==> config.mk <==
export PLATFORM = ihp-sg13g2
export DESIGN_NAME = bcd_digit_scanner_flat
export DESIGN_NICKNAME = d
export VERILOG_FILES = /design/src/rtl/bcd_digit_scanner_if.sv /design/src/rtl/bcd_digit_scanner.sv /design/src/flat_wrapper.sv
export SDC_FILE = /design/constraint.sdc
export NUM_CORES = 1
export LEC_CHECK = 0
export BUFFER_PORTS_ARGS = -buffer_cell sg13g2_buf_2
export CAP_MARGIN = 30
export CORE_UTILIZATION = 50
export DETAILED_ROUTE_END_ITERATION = 16
export HOLD_SLACK_MARGIN = 0.15
export MAX_ROUTING_LAYER = Metal4
export PLACE_DENSITY = 0.73
export REMOVE_ABC_BUFFERS = 1
export SLEW_MARGIN = 25
export SYNTH_ARGS = -nofsm -noshare
export SYNTH_HDL_FRONTEND = slang
export SYNTH_SLANG_ARGS = --single-unit
==> constraint.sdc <==
create_clock -name clk -period 4.17 [get_ports clk]
set_clock_uncertainty 0.1 [all_clocks]
set_input_delay 0.834 -clock clk [delete_from_list [all_inputs] [get_ports clk]]
set_output_delay 0.834 -clock clk [all_outputs]
set_load 0.03 [all_outputs]
==> src/rtl/bcd_digit_scanner_if.sv <==
// ---------------------------------------------------------------------------
// bcd_digit_scanner_if
// Groups the load handshake and display bus of bcd_digit_scanner.
//   load            1-cycle strobe: capture digits_in into the shadow buffer
//   digits_in       packed BCD, nibble 0 = least-significant digit
//   update_pending  shadow holds data not yet shown
//   bcd             digit value currently on the shared bus
//   dig_en          one-hot, active-high digit enable
//   frame_done      one-cycle pulse after each completed frame
// master: the producer of digit data (drives load/digits_in).
// slave : the scanner itself.
// ---------------------------------------------------------------------------
interface bcd_digit_scanner_if #(
  parameter int NUM_DIGITS = 4
);
  logic                    load;
  logic [4*NUM_DIGITS-1:0] digits_in;
  logic                    update_pending;
  logic [3:0]              bcd;
  logic [NUM_DIGITS-1:0]   dig_en;
  logic                    frame_done;

  modport master (
    output load, digits_in,
    input  update_pending, bcd, dig_en, frame_done
  );

  modport slave (
    input  load, digits_in,
    output update_pending, bcd, dig_en, frame_done
  );
endinterface

==> src/rtl/bcd_digit_scanner.sv <==
// ---------------------------------------------------------------------------
// bcd_digit_scanner
// Time-multiplexes NUM_DIGITS packed BCD digits onto one 4-bit bus with a
// one-hot active-high digit enable. Loads are double-buffered (shadow ->
// active at frame boundaries) so a frame never shows a mix of old and new
// digits; each slot starts with BLANK_CYCLES of dead time against ghosting.
//
// Ports:
//   clk   in  system clock, rising edge
//   rst   in  asynchronous reset, active-high
//   bus   slave modport of bcd_digit_scanner_if
//         (load, digits_in, update_pending, bcd, dig_en, frame_done)
//
// Optional feature macro: LEADING_ZERO_BLANK_EN
//   When defined, digit i>0 stays dark for its whole slot if active nibbles
//   i..NUM_DIGITS-1 are all zero. Digit 0 is always lit.
// ---------------------------------------------------------------------------
module bcd_digit_scanner #(
  parameter int NUM_DIGITS   = 4,
  parameter int SCAN_DIV     = 50000,
  parameter int BLANK_CYCLES = 2
) (
  input  logic                 clk,
  input  logic                 rst,
  bcd_digit_scanner_if.slave   bus
);

  localparam int DW = 4 * NUM_DIGITS;
  localparam int PW = $clog2(SCAN_DIV);
  localparam int IW = $clog2(NUM_DIGITS);
  localparam logic [PW-1:0] PRESC_LAST = PW'(SCAN_DIV - 1);
  localparam logic [IW-1:0] IDX_LAST   = IW'(NUM_DIGITS - 1);

  // Registered state
  logic [PW-1:0]         presc_r;
  logic [IW-1:0]         idx_r;
  logic [DW-1:0]         shadow_r;
  logic [DW-1:0]         active_r;
  logic                  pending_r;
  logic                  frame_done_r;
  logic [3:0]            bcd_r;
  logic [NUM_DIGITS-1:0] dig_en_r;

  // Next-state values
  logic                  slot_end_s;
  logic                  frame_end_s;
  logic [PW-1:0]         presc_s;
  logic [IW-1:0]         idx_s;
  logic [DW-1:0]         shadow_s;
  logic [DW-1:0]         active_s;
  logic                  pending_s;
  logic [3:0]            bcd_s;
  logic [NUM_DIGITS-1:0] dig_en_s;

  function automatic logic [NUM_DIGITS-1:0] onehot(input logic [IW-1:0] i);
    logic [NUM_DIGITS-1:0] r;
    r = '0;
    r[i] = 1'b1;
    return r;
  endfunction

`ifdef LEADING_ZERO_BLANK_EN
  // Bit i is 0 when digit i and every more-significant digit are zero.
  function automatic logic [NUM_DIGITS-1:0] lz_mask(input logic [DW-1:0] act);
    logic [NUM_DIGITS-1:0] m;
    m = '1;
    for (int i = 1; i < NUM_DIGITS; i++) begin
      m[i] = |(act >> (4 * i));
    end
    return m;
  endfunction
`endif

  // Next-state logic for scan timing, double buffer and decoded outputs
  always_comb begin
    slot_end_s  = (presc_r == PRESC_LAST);
    frame_end_s = slot_end_s && (idx_r == IDX_LAST);
    shadow_s    = shadow_r;
    active_s    = active_r;
    pending_s   = pending_r;

    if (slot_end_s) begin
      presc_s = '0;
      if (idx_r == IDX_LAST) begin
        idx_s = '0;
      end else begin
        idx_s = idx_r + IW'(1);
      end
    end else begin
      presc_s = presc_r + PW'(1);
      idx_s   = idx_r;
    end

    // A load on the boundary edge bypasses the shadow so it shows at once
    if (bus.load) begin
      shadow_s = bus.digits_in;
      if (frame_end_s) begin
        active_s  = bus.digits_in;
        pending_s = 1'b0;
      end else begin
        pending_s = 1'b1;
      end
    end else if (frame_end_s && pending_r) begin
      active_s  = shadow_r;
      pending_s = 1'b0;
    end else begin
      pending_s = pending_r;
    end

    // Outputs are precomputed from next state so they can be registered and
    // still change on the same edge as idx.
    bcd_s = active_s[int'(idx_s) * 4 +: 4];

    if (int'(presc_s) < BLANK_CYCLES) begin
      dig_en_s = '0;
    end else begin
`ifdef LEADING_ZERO_BLANK_EN
      dig_en_s = onehot(idx_s) & lz_mask(active_s);
`else
      dig_en_s = onehot(idx_s);
`endif
    end
  end

  // State and output registers; reset clears everything immediately.
  // With BLANK_CYCLES=0 the first cycle after reset stays dark, since
  // dig_en is only loaded on the first edge.
  always_ff @(posedge clk or posedge rst) begin
    if (rst) begin
      presc_r      <= '0;
      idx_r        <= '0;
      shadow_r     <= '0;
      active_r     <= '0;
      pending_r    <= 1'b0;
      frame_done_r <= 1'b0;
      bcd_r        <= 4'd0;
      dig_en_r     <= '0;
    end else begin
      presc_r      <= presc_s;
      idx_r        <= idx_s;
      shadow_r     <= shadow_s;
      active_r     <= active_s;
      pending_r    <= pending_s;
      frame_done_r <= frame_end_s;
      bcd_r        <= bcd_s;
      dig_en_r     <= dig_en_s;
    end
  end

  assign bus.update_pending = pending_r;
  assign bus.bcd            = bcd_r;
  assign bus.dig_en         = dig_en_r;
  assign bus.frame_done     = frame_done_r;

endmodule
==> src/flat_wrapper.sv <==
// flat-port wrapper written by rule: the top's interface ports become plain ports
module bcd_digit_scanner_flat 
#(
  parameter int NUM_DIGITS   = 4,
  parameter int SCAN_DIV     = 50000,
  parameter int BLANK_CYCLES = 2
)
  (clk, rst, bus_load, bus_digits_in, bus_update_pending, bus_bcd, bus_dig_en, bus_frame_done);
  bcd_digit_scanner_if #(.NUM_DIGITS(NUM_DIGITS)) bus_i ();
  input  logic clk;
  input  logic rst;
  input wire logic [$bits(bus_i.load)-1:0] bus_load;
  input wire logic [$bits(bus_i.digits_in)-1:0] bus_digits_in;
  output wire logic [$bits(bus_i.update_pending)-1:0] bus_update_pending;
  output wire logic [$bits(bus_i.bcd)-1:0] bus_bcd;
  output wire logic [$bits(bus_i.dig_en)-1:0] bus_dig_en;
  output wire logic [$bits(bus_i.frame_done)-1:0] bus_frame_done;
  assign bus_i.load = bus_load;
  assign bus_i.digits_in = bus_digits_in;
  assign bus_update_pending = bus_i.update_pending;
  assign bus_bcd = bus_i.bcd;
  assign bus_dig_en = bus_i.dig_en;
  assign bus_frame_done = bus_i.frame_done;
  bcd_digit_scanner #(.NUM_DIGITS(NUM_DIGITS), .SCAN_DIV(SCAN_DIV), .BLANK_CYCLES(BLANK_CYCLES)) u_core (.clk(clk), .rst(rst), .bus(bus_i));
endmodule
==> PnR_summary.wiki, run 1 <==
{| class="wikitable"
! Metric !! Value
|-
| Status || finished, violations left
|-
| Violated checks || max-fanout violations
|-
| Post-Route Hold Slack || 0.207 ns
|-
| CTS Buf Count || 17
|-
| Final HPWL DP || 7.60 mm
|-
| Final hold vios || 0
|-
| Count of unresolved DRC violations after routing || 0
|-
| Area occupied by registers || 2940 um2
|-
| Number of rows in the core area || 28
|-
| Synth-to-Final Area Change || 10.4%
|-
| Num Clock Sinks || 60
|-
| Top achievable clock speed || 484 MHz
|-
| Post-CTS setup repair buffer count || 0
|-
| Tap Cells || 0
|-
| Max clock buf depth || 2
|-
| Slew at the pin closest to its max-slew limit || 0.413 ns
|-
| Syn Inst Count || 327
|-
| Per-cell routed wire length || 26.6 um
|-
| Largest net degree at the start of global routing || 17
|-
| Share of the synthesized netlist area taken by xor and xnor gates || 0.0426
|-
| Primary FF master, synth || sg13g2_dfrbpq_1
|-
| Share of power burned in the clock network || 0.350
|-
| Area fraction in compound gates after synthesis || 0.114
|-
| Number of nets in the layout || 401
|-
| RSZ-0062 raised after global routing || no
|-
| Setup Crit Path Kind || flop to flop
|-
| Worst Path Required || 4.27 ns
|-
| Routed length on Metal2 || 5.17 mm
|-
| PostCTS Resize Cnt || 0
|-
| Element type at the critical path start || flop
|-
| Setup TNS || 0 ns
|-
| Fraction of final layout cells sized beyond drive strength 1 || 0.148
|-
| First-pass GRT wire length || 16.3 mm
|-
| Iter 0 DRT Violations || 187
|-
| Final Max Tran Viols || 0
|-
| Top fanout value on the critical path || 7
|-
| Share of the cycle needed by the critical path after routing || 0.496
|-
| Pins over their fanout limit || 1
|-
| Yosys cell types || 37
|-
| Maximum VDD drop || 0.00159 V
|-
| Synthesis Warnings || 1
|-
| Die W || 143 um
|-
| Tot GR Track Use || 0.102
|-
| Initial cell density of the core || 0.512
|-
| Wire length on Metal3 || 4.66 mm
|-
| Leakage power summed over all cells || 341 nW
|-
| Number of placed I/O pins || 29
|-
| Share of synthesized area occupied by flip-flops and latches || 0.507
|-
| Cell Int Power || 0.00111 W
|-
| Cell at the root of the clock tree || sg13g2_buf_4
|-
| Wire length after detailed routing || 10.2 mm
|-
| CTS HTree Levels || 4
|-
| Portion of total power attributed to combinational logic || 0.040
|-
| Fraction of the mapped netlist area in simple logic gates || 0.210
|-
| Total power density per cell area || 205 nW/um2
|-
| Metal4 wire length || 380 um
|-
| Die area || 20400 um2
|-
| Endpoints failing setup || 0
|-
| Number of buffers added on ports || 28
|-
| Antenna-violating nets left || 0
|-
| Relative slew slack || 0.835
|-
| Total of flip-flops plus latches after synthesis || 60
|-
| Min Tclk post-route || 2.07 ns
|-
| HP Class || flop to flop
|-
| Aggregate global routing overflow || 0
|-
| Placeable Area || 11300 um2
|-
| Max-cap check violation count || 0
|-
| Cts-stage hold buffer count || 0
|-
| Clock tree from TritonCTS || built
|-
| Dominant combinational cell family by area after synthesis || simple AND/OR/NAND/NOR gates
|-
| Die height || 143 um
|-
| Switching share of power || 0.154
|-
| Vias in the first global route || 2637
|-
| Antenna cells || 0
|-
| Routed via count || 2548
|-
| Number of antenna violations at the first check in global routing || 0
|-
| Vias per cell || 6.64
|-
| Switching power summed over all nets || 0.000202 W
|-
| Crit end category || flop
|-
| Routability Congestion || 0.593
|-
| Mapped Avg Cell Area || 17.7 um2
|-
| Share of power burned in registers || 0.610
|-
| Number of filler instances in the final layout || 625
|-
| Share of cell area taken by muxes after synthesis || 0.0657
|-
| Number of search-and-repair iterations in the first detailed-routing pass || 4
|-
| Multi-input gate area || 2510 um2
|-
| WP data arrival || 2.17 ns
|-
| Clk Latency, worst-skew pair || 0.34 ns
|-
| Clock input transition at the sequential cells of the worst setup and hold paths || 0.03 ns
|-
| Max layer used || Metal4
|-
| Synth Cell Area || 5800 um2
|}
==> cells in the final DEF (no fill, tap or decap), types with 3 or more instances in the layout <==
master,n
sg13g2_or4_1,5
sg13g2_buf_2,28
sg13g2_nand3_1,14
sg13g2_nor4_1,4
sg13g2_and2_1,12
sg13g2_inv_1,18
sg13g2_a221oi_1,4
sg13g2_a21oi_1,16
sg13g2_o21ai_1,27
sg13g2_nand2_1,12
sg13g2_dfrbpq_1,60
sg13g2_nand4_1,8
sg13g2_and4_1,3
sg13g2_nor2b_1,3
sg13g2_nor2_1,30
sg13g2_nor2_2,3
sg13g2_xor2_1,5
sg13g2_or2_1,7
sg13g2_nand2b_1,3
sg13g2_xnor2_1,12
sg13g2_a21o_1,5
sg13g2_nor3_1,13
sg13g2_buf_8,16
sg13g2_buf_1,25
sg13g2_a22oi_1,14
sg13g2_mux2_1,21
==> synthesized netlist by cell type (6+ instances only) <==
cell type        number  share of area
sg13g2_a21oi_1       16          0.025
sg13g2_a22oi_1       14          0.026
sg13g2_and2_1        12          0.019
sg13g2_buf_1          6         0.0075
sg13g2_buf_8          6          0.024
sg13g2_dfrbpq_1      60           0.51
sg13g2_inv_1         14          0.013
sg13g2_mux2_1        21          0.066
sg13g2_nand2_1       12          0.015
sg13g2_nand3_1       14          0.022
sg13g2_nand4_1        8          0.015
sg13g2_nor2_1        30          0.038
sg13g2_nor3_1        13          0.020
sg13g2_o21ai_1       27          0.042
sg13g2_or2_1          7          0.011
sg13g2_xnor2_1       12          0.030
==> critical path, cell delays in order, from the launching register on <==
cell and delay (ns):
sg13g2_dfrbpq_1 0.25, sg13g2_and4_1 0.28, sg13g2_and3_1 0.17, sg13g2_nand3_1 0.31, sg13g2_inv_4 0.08, sg13g2_buf_1 0.14, sg13g2_buf_1 0.19, sg13g2_nand3b_1 0.14
sg13g2_and4_1 0.13, sg13g2_o21ai_1 0.10, sg13g2_a221oi_1 0.06
==> stage by stage <==
| step | worst slack (ns) | utilization | total power, W | std cells | cell area (um2) |
|---|---|---|---|---|---|
| 4_1_cts | 2.12 | 0.565 | 0.00132 | 384 | 6400 |
| 2_1_floorplan | 1.98 | - | 0.000835 | 310 | 5550 |
| 5_1_grt | 1.94 | 0.565 | 0.00135 | 384 | 6400 |
| 3_3_place_gp | 2.15 | 0.529 | 0.000856 | 363 | 5990 |
| 6_report | 2.10 | 0.565 | 0.00131 | 384 | 6400 |
| 3_5_place_dp | 2.14 | 0.529 | 0.000858 | 363 | 5990 |
==> flip-flops by register name, indices dropped and copies added, names as in the netlist <==
signal and cells:
u_core.active_r 16, u_core.bus.bcd 4, u_core.bus.update_pending 1, u_core.idx_r 2, u_core.shadow_r 16, u_core.presc_r 16
u_core.bus.frame_done 1, u_core.bus.dig_en 4
==> power by group through the flow <==
| stage | clock [W] | combinational [W] | sequential, W |
|---|---|---|---|
| finish | 0.000458 | 0.0000524 | 0.000799 |
| floorplan | 0 | 0.0000294 | 0.000806 |
| global placement | 0 | 0.0000512 | 0.000805 |
| global route | 0.000491 | 0.0000577 | 0.000800 |
| CTS | 0.000465 | 0.0000528 | 0.000799 |
| detailed placement | 0 | 0.0000523 | 0.000806 |
==> layout make-up <==
type                       instances  share of cell area
clock buffer                      17              0.0612
clock inverter                     4             0.00340
inverter                          17              0.0159
multi-input combinational        233               0.392
sequential                        60               0.459
timing repair buffer              53              0.0680
==> cell families (layout without fill, tap and decap cells) <==
logic type / Yosys count / count (layout)
compound gates: 66 / 66
mux: 21 / 21
simple gates: 129 / 129
flops: 60 / 60
xor+xnor: 17 / 17
buf+inv: 34 / 91
==> per-layer routing <==
layer / track usage / vias up
Metal1: - / 1313
Metal2: 0.180 / 1169
Metal3: 0.118 / 66
Metal4: 0.00275 / 0
Metal5: - / -
==> path summary, 6_finish.rpt <==
path	startpoint	end	slack [ns]	cells past startpoint
worst min register to register	u_core.presc_r[3]	u_core.presc_r[3]	0.21	1
max in group asynchronous	rst	u_core.shadow_r[6]	2.52	5
worst min-delay path	u_core.presc_r[3]	u_core.presc_r[3]	0.21	1
min in group asynchronous	rst	u_core.presc_r[9]	0.65	2
worst max-delay path	u_core.presc_r[0]	u_core.bus.bcd[1]	2.10	10
worst max register to register	u_core.presc_r[0]	u_core.bus.bcd[1]	2.10	10
Note: power is estimated with default switching activity, not from simulation.
==> inputs of run 2 (changes only) <==
- PLACE_DENSITY: 0.73 -> 0.76
- clock period: 4.17 -> 1.85 ns (I/O delays scaled with it)
==> run 2 against run 1 <==
The run still ends with max-fanout violations unresolved. Sequential power up 130%. Sequential share of layout area down 2.7 points. Critical path depth unchanged. Global-route usage up 0.28 points. Register-to-register slack worse by 2.0 ns. Wire length up 3.1%. Setup slack worse by 2.0 ns. Hold slack worse by 0.031 ns. Count of clock-buffer cells in the layout unchanged. Non-clock buffer count up 34. Critical path type unchanged. Largest power group unchanged. Highest routed layer unchanged.
==> PnR_summary.wiki, run 2 (same netlist as run 1, synthesis figures left out) <==
{| class="wikitable"
! Metric !! Value
|-
| Status || finished, violations left
|-
| Violated checks || max-fanout violations
|-
| Worst reg2reg setup slack || 0.13 ns
|-
| Antenna-violating nets left || 0
|-
| Antenna cells || 0
|-
| Clock tree from TritonCTS || built
|-
| Aggregate global routing overflow || 0
|-
| Placeable Area || 11300 um2
|-
| Most used cell, CP || sg13g2_mux2_1
|-
| Number of antenna violations at the first check in global routing || 0
|-
| Wire length after detailed routing || 10.5 mm
|-
| Maximum VDD drop || 0.00593 V
|-
| Endpoint of the lowest-slack register-to-register path || u_core.bus.bcd[0]
|-
| Die area || 20400 um2
|-
| RSZ-0062 raised after global routing || no
|-
| Number of placed I/O pins || 29
|-
| Number of buffers added on ports || 28
|-
| Buffers and inverters on the worst path || 3
|-
| CTS HTree Levels || 4
|-
| Num Clock Sinks || 60
|-
| Top fanout value on the critical path || 8
|-
| Share of the cycle needed by the critical path after routing || 0.932
|-
| Clock input transition at the sequential cells of the worst setup and hold paths || 0.03 ns
|-
| Leakage power summed over all cells || 322 nW
|-
| Clk Latency, worst-skew pair || 0.33 ns
|-
| Number of nets in the layout || 435
|-
| Vias per cell || 6.56
|-
| Logic depth of the worst setup path including buffers || 10
|-
| Number of search-and-repair iterations in the first detailed-routing pass || 5
|-
| Largest stage delay on the critical path || 0.27 ns
|-
| Endpoint of the worst hold path || u_core.active_r[2]
|-
| Vias in the first global route || 2841
|-
| Total power density per cell area || 436 nW/um2
|-
| Pins over their fanout limit || 1
|-
| Top achievable clock speed || 580 MHz
|-
| CP Cell Sequence || and4_2 > and3_1 > nand3_1 > buf_2 > inv_4 > buf_1 > a22oi_1 > o21ai_1 > mux2_1 > mux2_1
|-
| Post-Route Hold Slack || 0.175 ns
|-
| CTS Buf Count || 17
|-
| Largest net degree at the start of global routing || 17
|-
| Hold path startpoint || bus_digits_in[2]
|-
| Max-cap check violation count || 0
|-
| Final Max Tran Viols || 0
|-
| Leading cell type in the layout, fill and taps excluded || sg13g2_dfrbpq_1
|-
| Total non-filler cell area in the finished layout || 6810 um2
|-
| Worst hold path cell count || 3
|-
| Element type at the critical path start || flop
|-
| Count of unresolved DRC violations after routing || 0
|-
| Worst Path Required || 1.96 ns
|-
| Routability Congestion || 0.585
|-
| Endpoints failing setup || 0
|-
| Final HPWL DP || 7.88 mm
|-
| Per-cell routed wire length || 25.2 um
|-
| Commonest cells after routing, fill and taps aside || 60 x sg13g2_dfrbpq_1, 38 x sg13g2_buf_2, 34 x sg13g2_buf_1
|-
| Synth-to-Final Area Change || 17.4%
|-
| Tot GR Track Use || 0.104
|-
| Setup Crit Path Kind || flop to flop
|-
| Die W || 143 um
|-
| R2r worst-path depth || 10
|-
| HP Class || input pin to flop
|-
| Initial cell density of the core || 0.512
|-
| Total instance count after detailed placement || 377
|-
| Iter 0 DRT Violations || 230
|-
| Tap Cells || 0
|-
| First-pass GRT wire length || 17.0 mm
|-
| Number of rows in the core area || 28
|-
| Biggest regs || u_core.active_r (16), u_core.presc_r (16), u_core.shadow_r (16)
|-
| Final hold vios || 0
|-
| Startpoint of the worst register-to-register path || u_core.presc_r[0]
|-
| Cell family contributing the most delay on the critical path || simple AND/OR/NAND/NOR gates
|-
| Placement-stage cell area || 6100 um2
|-
| Routed via count || 2742
|-
| WP data arrival || 1.84 ns
|-
| Slowest cell on the critical path || sg13g2_and4_2
|-
| Slew at the pin closest to its max-slew limit || 0.342 ns
|-
| Die height || 143 um
|-
| Min Tclk post-route || 1.72 ns
|-
| Number of non-filler instances in the completed layout || 418
|-
| Cell at the root of the clock tree || sg13g2_buf_4
|-
| Relative slew slack || 0.864
|-
| Crit end category || flop
|-
| Max clock buf depth || 2
|-
| Fraction of final layout cells sized beyond drive strength 1 || 0.165
|}
==> run 2: worst register-to-register path: stages, from the launching register on <==
cell and delay, ns:
sg13g2_dfrbpq_1 0.24, sg13g2_and4_2 0.27, sg13g2_and3_1 0.14, sg13g2_nand3_1 0.09, sg13g2_buf_2 0.12, sg13g2_inv_4 0.06, sg13g2_buf_1 0.12, sg13g2_a22oi_1 0.08
sg13g2_o21ai_1 0.15, sg13g2_mux2_1 0.14, sg13g2_mux2_1 0.10
==> run 2: area by class of cell <==
| class | count | area (um2) |
|---|---|---|
| Fill cell | 600 | 4520 |
| Clock inverter | 4 | 21.8 |
| Timing Repair Buffer | 87 | 836 |
| Inverter | 17 | 102 |
| Multi-Input combinational cell | 233 | 2510 |
| Clock buffer | 17 | 392 |
| Sequential cell | 60 | 2940 |
==> run 2: report_power, final <==
part / internal (W) / switching (W)
clock network: 0.000657 / 0.000369
registers: 0.00178 / 0.0000205
logic: 0.0000767 / 0.0000646
total: 0.00251 / 0.000454
==> run 2: what timing repair did <==
item,in CTS,in global routing
gates resized for setup,0,2
setup buffers,0,5
setup endpoints to repair,0,7
endpoints found under the hold margin,17,0
hold buffers,15,0
==> run 2: per-stage QoR <==
step                 util  power, W  setup TNS (ns)  worst slack [ns]
finish              0.601   0.00297               0             0.125
global route        0.601   0.00307               0           0.00187
CTS                 0.597   0.00299               0             0.112
detailed placement  0.539   0.00194               0             0.121
global placement    0.539   0.00193               0             0.117
floorplan               -   0.00188        -0.00220          -0.00220
==> run 2: worst max-delay path by stage <==
stage                       from           endpoint  slack [ns]
4_1_cts        u_core.presc_r[4]  u_core.bus.bcd[2]        0.11
6_report       u_core.presc_r[0]  u_core.bus.bcd[0]        0.13
2_1_floorplan  u_core.presc_r[0]  u_core.bus.bcd[1]      -0.002
5_1_grt        u_core.presc_r[4]  u_core.bus.bcd[0]       0.002
3_3_place_gp   u_core.presc_r[4]  u_core.bus.bcd[2]        0.12
3_5_place_dp   u_core.presc_r[0]  u_core.bus.bcd[0]        0.12
==> run 2: routing by layer <==
layer | routed length [um] | track usage | vias to the layer above
Metal1 | - | - | 1386
Metal3 | 4880 | 0.127 | 87
Metal2 | 5180 | 0.179 | 1269
Metal5 | 0 | - | -
Metal4 | 471 | 0.00115 | 0
==> inputs of run 3 (changes only) <==
- ABC_AREA: not set -> 1
- PLACE_DENSITY: 0.76 -> 0.77
==> run 3 against run 2 <==
The run still ends with max-fanout violations unresolved. Power up 5.3%. Die area down 5.6%. First-iteration DRC count decreased by 2.2%. Final cell count increased by 12%. Wire length shrank 7.4%. Synthesized cell count is 12% higher. Fmax up 0.80%. Non-clock buffer count is 5 higher.
==> PnR_summary.wiki, run 3 <==
{| class="wikitable"
! Metric !! Value
|-
| Status || finished, violations left
|-
| Violated checks || max-fanout violations
|-
| Endpoints failing setup || 0
|-
| Leading cell type in the layout, fill and taps excluded || sg13g2_inv_1
|-
| Number of rows in the core area || 27
|-
| Number of non-filler instances in the completed layout || 467
|-
| Top achievable clock speed || 584 MHz
|-
| Total instance count after detailed placement || 419
|-
| Share of synthesized area occupied by flip-flops and latches || 0.548
|-
| Num Clock Sinks || 60
|-
| Slowest cell on the critical path || sg13g2_dfrbpq_1
|-
| Initial cell density of the core || 0.510
|-
| Vias in the first global route || 2662
|-
| Min Tclk post-route || 1.71 ns
|-
| Setup Crit Path Kind || flop to flop
|-
| Biggest regs || u_core.active_r (16), u_core.presc_r (16), u_core.shadow_r (16)
|-
| Max clock buf depth || 2
|-
| WP data arrival || 1.80 ns
|-
| Number of nets in the layout || 484
|-
| Syn Inst Count || 366
|-
| Final hold vios || 0
|-
| Max-cap check violation count || 0
|-
| CTS HTree Levels || 4
|-
| Area share of the largest cell type after synthesis || 0.548
|-
| Antenna cells || 0
|-
| Largest stage delay on the critical path || 0.21 ns
|-
| R2r worst-path depth || 11
|-
| Routability Congestion || 0.597
|-
| Tot GR Track Use || 0.102
|-
| Element type at the critical path start || flop
|-
| Cell family contributing the most delay on the critical path || simple AND/OR/NAND/NOR gates
|-
| Number of search-and-repair iterations in the first detailed-routing pass || 4
|-
| Aggregate global routing overflow || 0
|-
| Count of unresolved DRC violations after routing || 0
|-
| Maximum VDD drop || 0.0121 V
|-
| Clock tree from TritonCTS || built
|-
| Worst reg2reg setup slack || 0.14 ns
|-
| Per-cell routed wire length || 20.9 um
|-
| Die W || 139 um
|-
| Startpoint of the worst register-to-register path || u_core.presc_r[1]
|-
| Synth top area cells || sg13g2_dfrbpq_1 55%, sg13g2_o21ai_1 8.6%, sg13g2_nand2_1 8.5%, sg13g2_inv_1 6.4%, sg13g2_a21oi_1 6.3%
|-
| Yosys cell types || 17
|-
| Clock input transition at the sequential cells of the worst setup and hold paths || 0.03 ns
|-
| Hold path startpoint || u_core.presc_r[0]
|-
| Clk Latency, worst-skew pair || 0.33 ns
|-
| CP Cell Sequence || nand2_2 > nor3_2 > nand3_1 > nor2_1 > nand3_1 > nor2_2 > nand4_1 > nand2_1 > nand3_1 > nor2_2 > a21oi_1
|-
| Synth-to-Final Area Change || 24.7%
|-
| Buffers and inverters on the worst path || 0
|-
| Worst hold path cell count || 1
|-
| Total of flip-flops plus latches after synthesis || 60
|-
| Number of placed I/O pins || 29
|-
| Final Max Tran Viols || 0
|-
| CTS Buf Count || 17
|-
| Worst Path Required || 1.94 ns
|-
| Most used cell, CP || sg13g2_nand3_1
|-
| Endpoint of the lowest-slack register-to-register path || u_core.bus.dig_en[0]
|-
| Endpoint of the worst hold path || u_core.presc_r[0]
|-
| Iter 0 DRT Violations || 225
|-
| Placeable Area || 10500 um2
|-
| Final core utilization || 0.635
|-
| Die area || 19200 um2
|-
| Top fanout value on the critical path || 5
|-
| Commonest cells after routing, fill and taps aside || 67 x sg13g2_inv_1, 61 x sg13g2_nand2_1, 59 x sg13g2_dfrbpq_1
|-
| Antenna-violating nets left || 0
|-
| Synthesis Warnings || 1
|-
| Final HPWL DP || 7.11 mm
|-
| Vias per cell || 5.75
|-
| Total power density per cell area || 467 nW/um2
|-
| Worst Setup Slack post-DPL || 0.0315 ns
|-
| Relative slew slack || 0.878
|-
| RSZ-0062 raised after global routing || yes
|-
| Number of buffers added on ports || 28
|-
| Tap Cells || 0
|-
| HP Class || flop to flop
|-
| Fin worst setup slack || 0.139 ns
|-
| Primary FF master, synth || sg13g2_dfrbpq_1
|-
| Most area-hungry cell type in the Yosys netlist || sg13g2_dfrbpq_1
|-
| Wire length after detailed routing || 9.75 mm
|-
| Crit end category || flop
|-
| Number of antenna violations at the first check in global routing || 0
|-
| First-pass GRT wire length || 15.9 mm
|-
| Share of the cycle needed by the critical path after routing || 0.925
|-
| Most numerous cell types in the synthesized netlist || 63 x sg13g2_inv_1, 63 x sg13g2_nand2_1, 60 x sg13g2_dfrbpq_1, 51 x sg13g2_o21ai_1, 37 x sg13g2_a21oi_1
|-
| Die height || 139 um
|-
| Cell at the root of the clock tree || sg13g2_buf_4
|-
| Largest net degree at the start of global routing || 17
|-
| Fraction of final layout cells sized beyond drive strength 1 || 0.152
|-
| Number of filler instances in the final layout || 533
|-
| Mapped Avg Cell Area || 14.7 um2
|-
| Routed via count || 2683
|-
| Pins over their fanout limit || 1
|-
| Slew at the pin closest to its max-slew limit || 0.307 ns
|-
| Synth Cell Area || 5370 um2
|-
| Leakage power summed over all cells || 285 nW
|}
run 3: cell count changes in the layout (fill, tap and decap cells not counted), moves of 15 or more:
cell	delta
sg13g2_inv_1	+49
sg13g2_nand2_1	+49
sg13g2_mux2_1	-21
sg13g2_nand2b_1	+15
sg13g2_a21oi_1	+21
sg13g2_o21ai_1	+24
run 3: where the power goes:
part / internal (W) / switching (W)
Clock: 0.000656 / 0.000370
Combinational: 0.0000902 / 0.000122
Sequential: 0.00186 / 0.0000243
run 3: cells by family after synthesis:
group	Yosys count	share of synthesized area
AND/OR/NAND/NOR	142	0.220
XOR/XNOR	1	0.00270
buffers and inverters	75	0.0808
AO/OA/AOI/OAI	88	0.149
flip-flops	60	0.548
run 3: layout make-up:
cell class                 count  area, um2  area share
multi-input combinational    231       2010       0.301
inverter                      63        343      0.0512
timing repair buffer          92        982       0.147
clock inverter                 4       21.8     0.00325
sequential                    60       2940       0.440
clock buffer                  17        392      0.0586
run 3: worst max path at each step:
stage | start | end | slack, ns | depth (start not counted)
6_report | u_core.presc_r[1] | u_core.bus.dig_en[0] | 0.14 | 11
5_1_grt | u_core.presc_r[1] | u_core.bus.bcd[3] | -0.02 | 15
4_1_cts | u_core.presc_r[0] | u_core.bus.bcd[3] | 0.004 | 13
3_5_place_dp | u_core.presc_r[0] | u_core.bus.bcd[3] | 0.03 | 13
3_3_place_gp | u_core.presc_r[0] | u_core.bus.bcd[3] | 0.11 | 8
2_1_floorplan | u_core.presc_r[0] | u_core.bus.bcd[0] | -0.18 | 13
run 3: routing by layer:
layer / wire (um) / share of wire / vias up / track usage
Metal1: - / - / 1423 / -
Metal3: 4230 / 0.43 / 65 / 0.111
Metal2: 5150 / 0.53 / 1195 / 0.190
Metal4: 374 / 0.038 / 0 / 0.00170
Metal5: 0 / 0 / - / -
run 3: repair_timing:
action	CTS	global route
setup buffers	0	8
endpoints found under the setup margin	0	11
gates resized for setup	0	16
hold buffers	19	0
endpoints found under the hold margin	16	0
run 3: through the flow:
step	instance area, um2	power [W]	hold WS (ns)	setup TNS [ns]
global route	6690	0.00323	0.188	-0.0879
finish	6690	0.00313	0.169	0
global placement	5810	0.00207	0.184	0
detailed placement	5810	0.00208	0.187	0
floorplan	5280	0.00201	0.171	-1.47
CTS	6530	0.00314	0.197	0
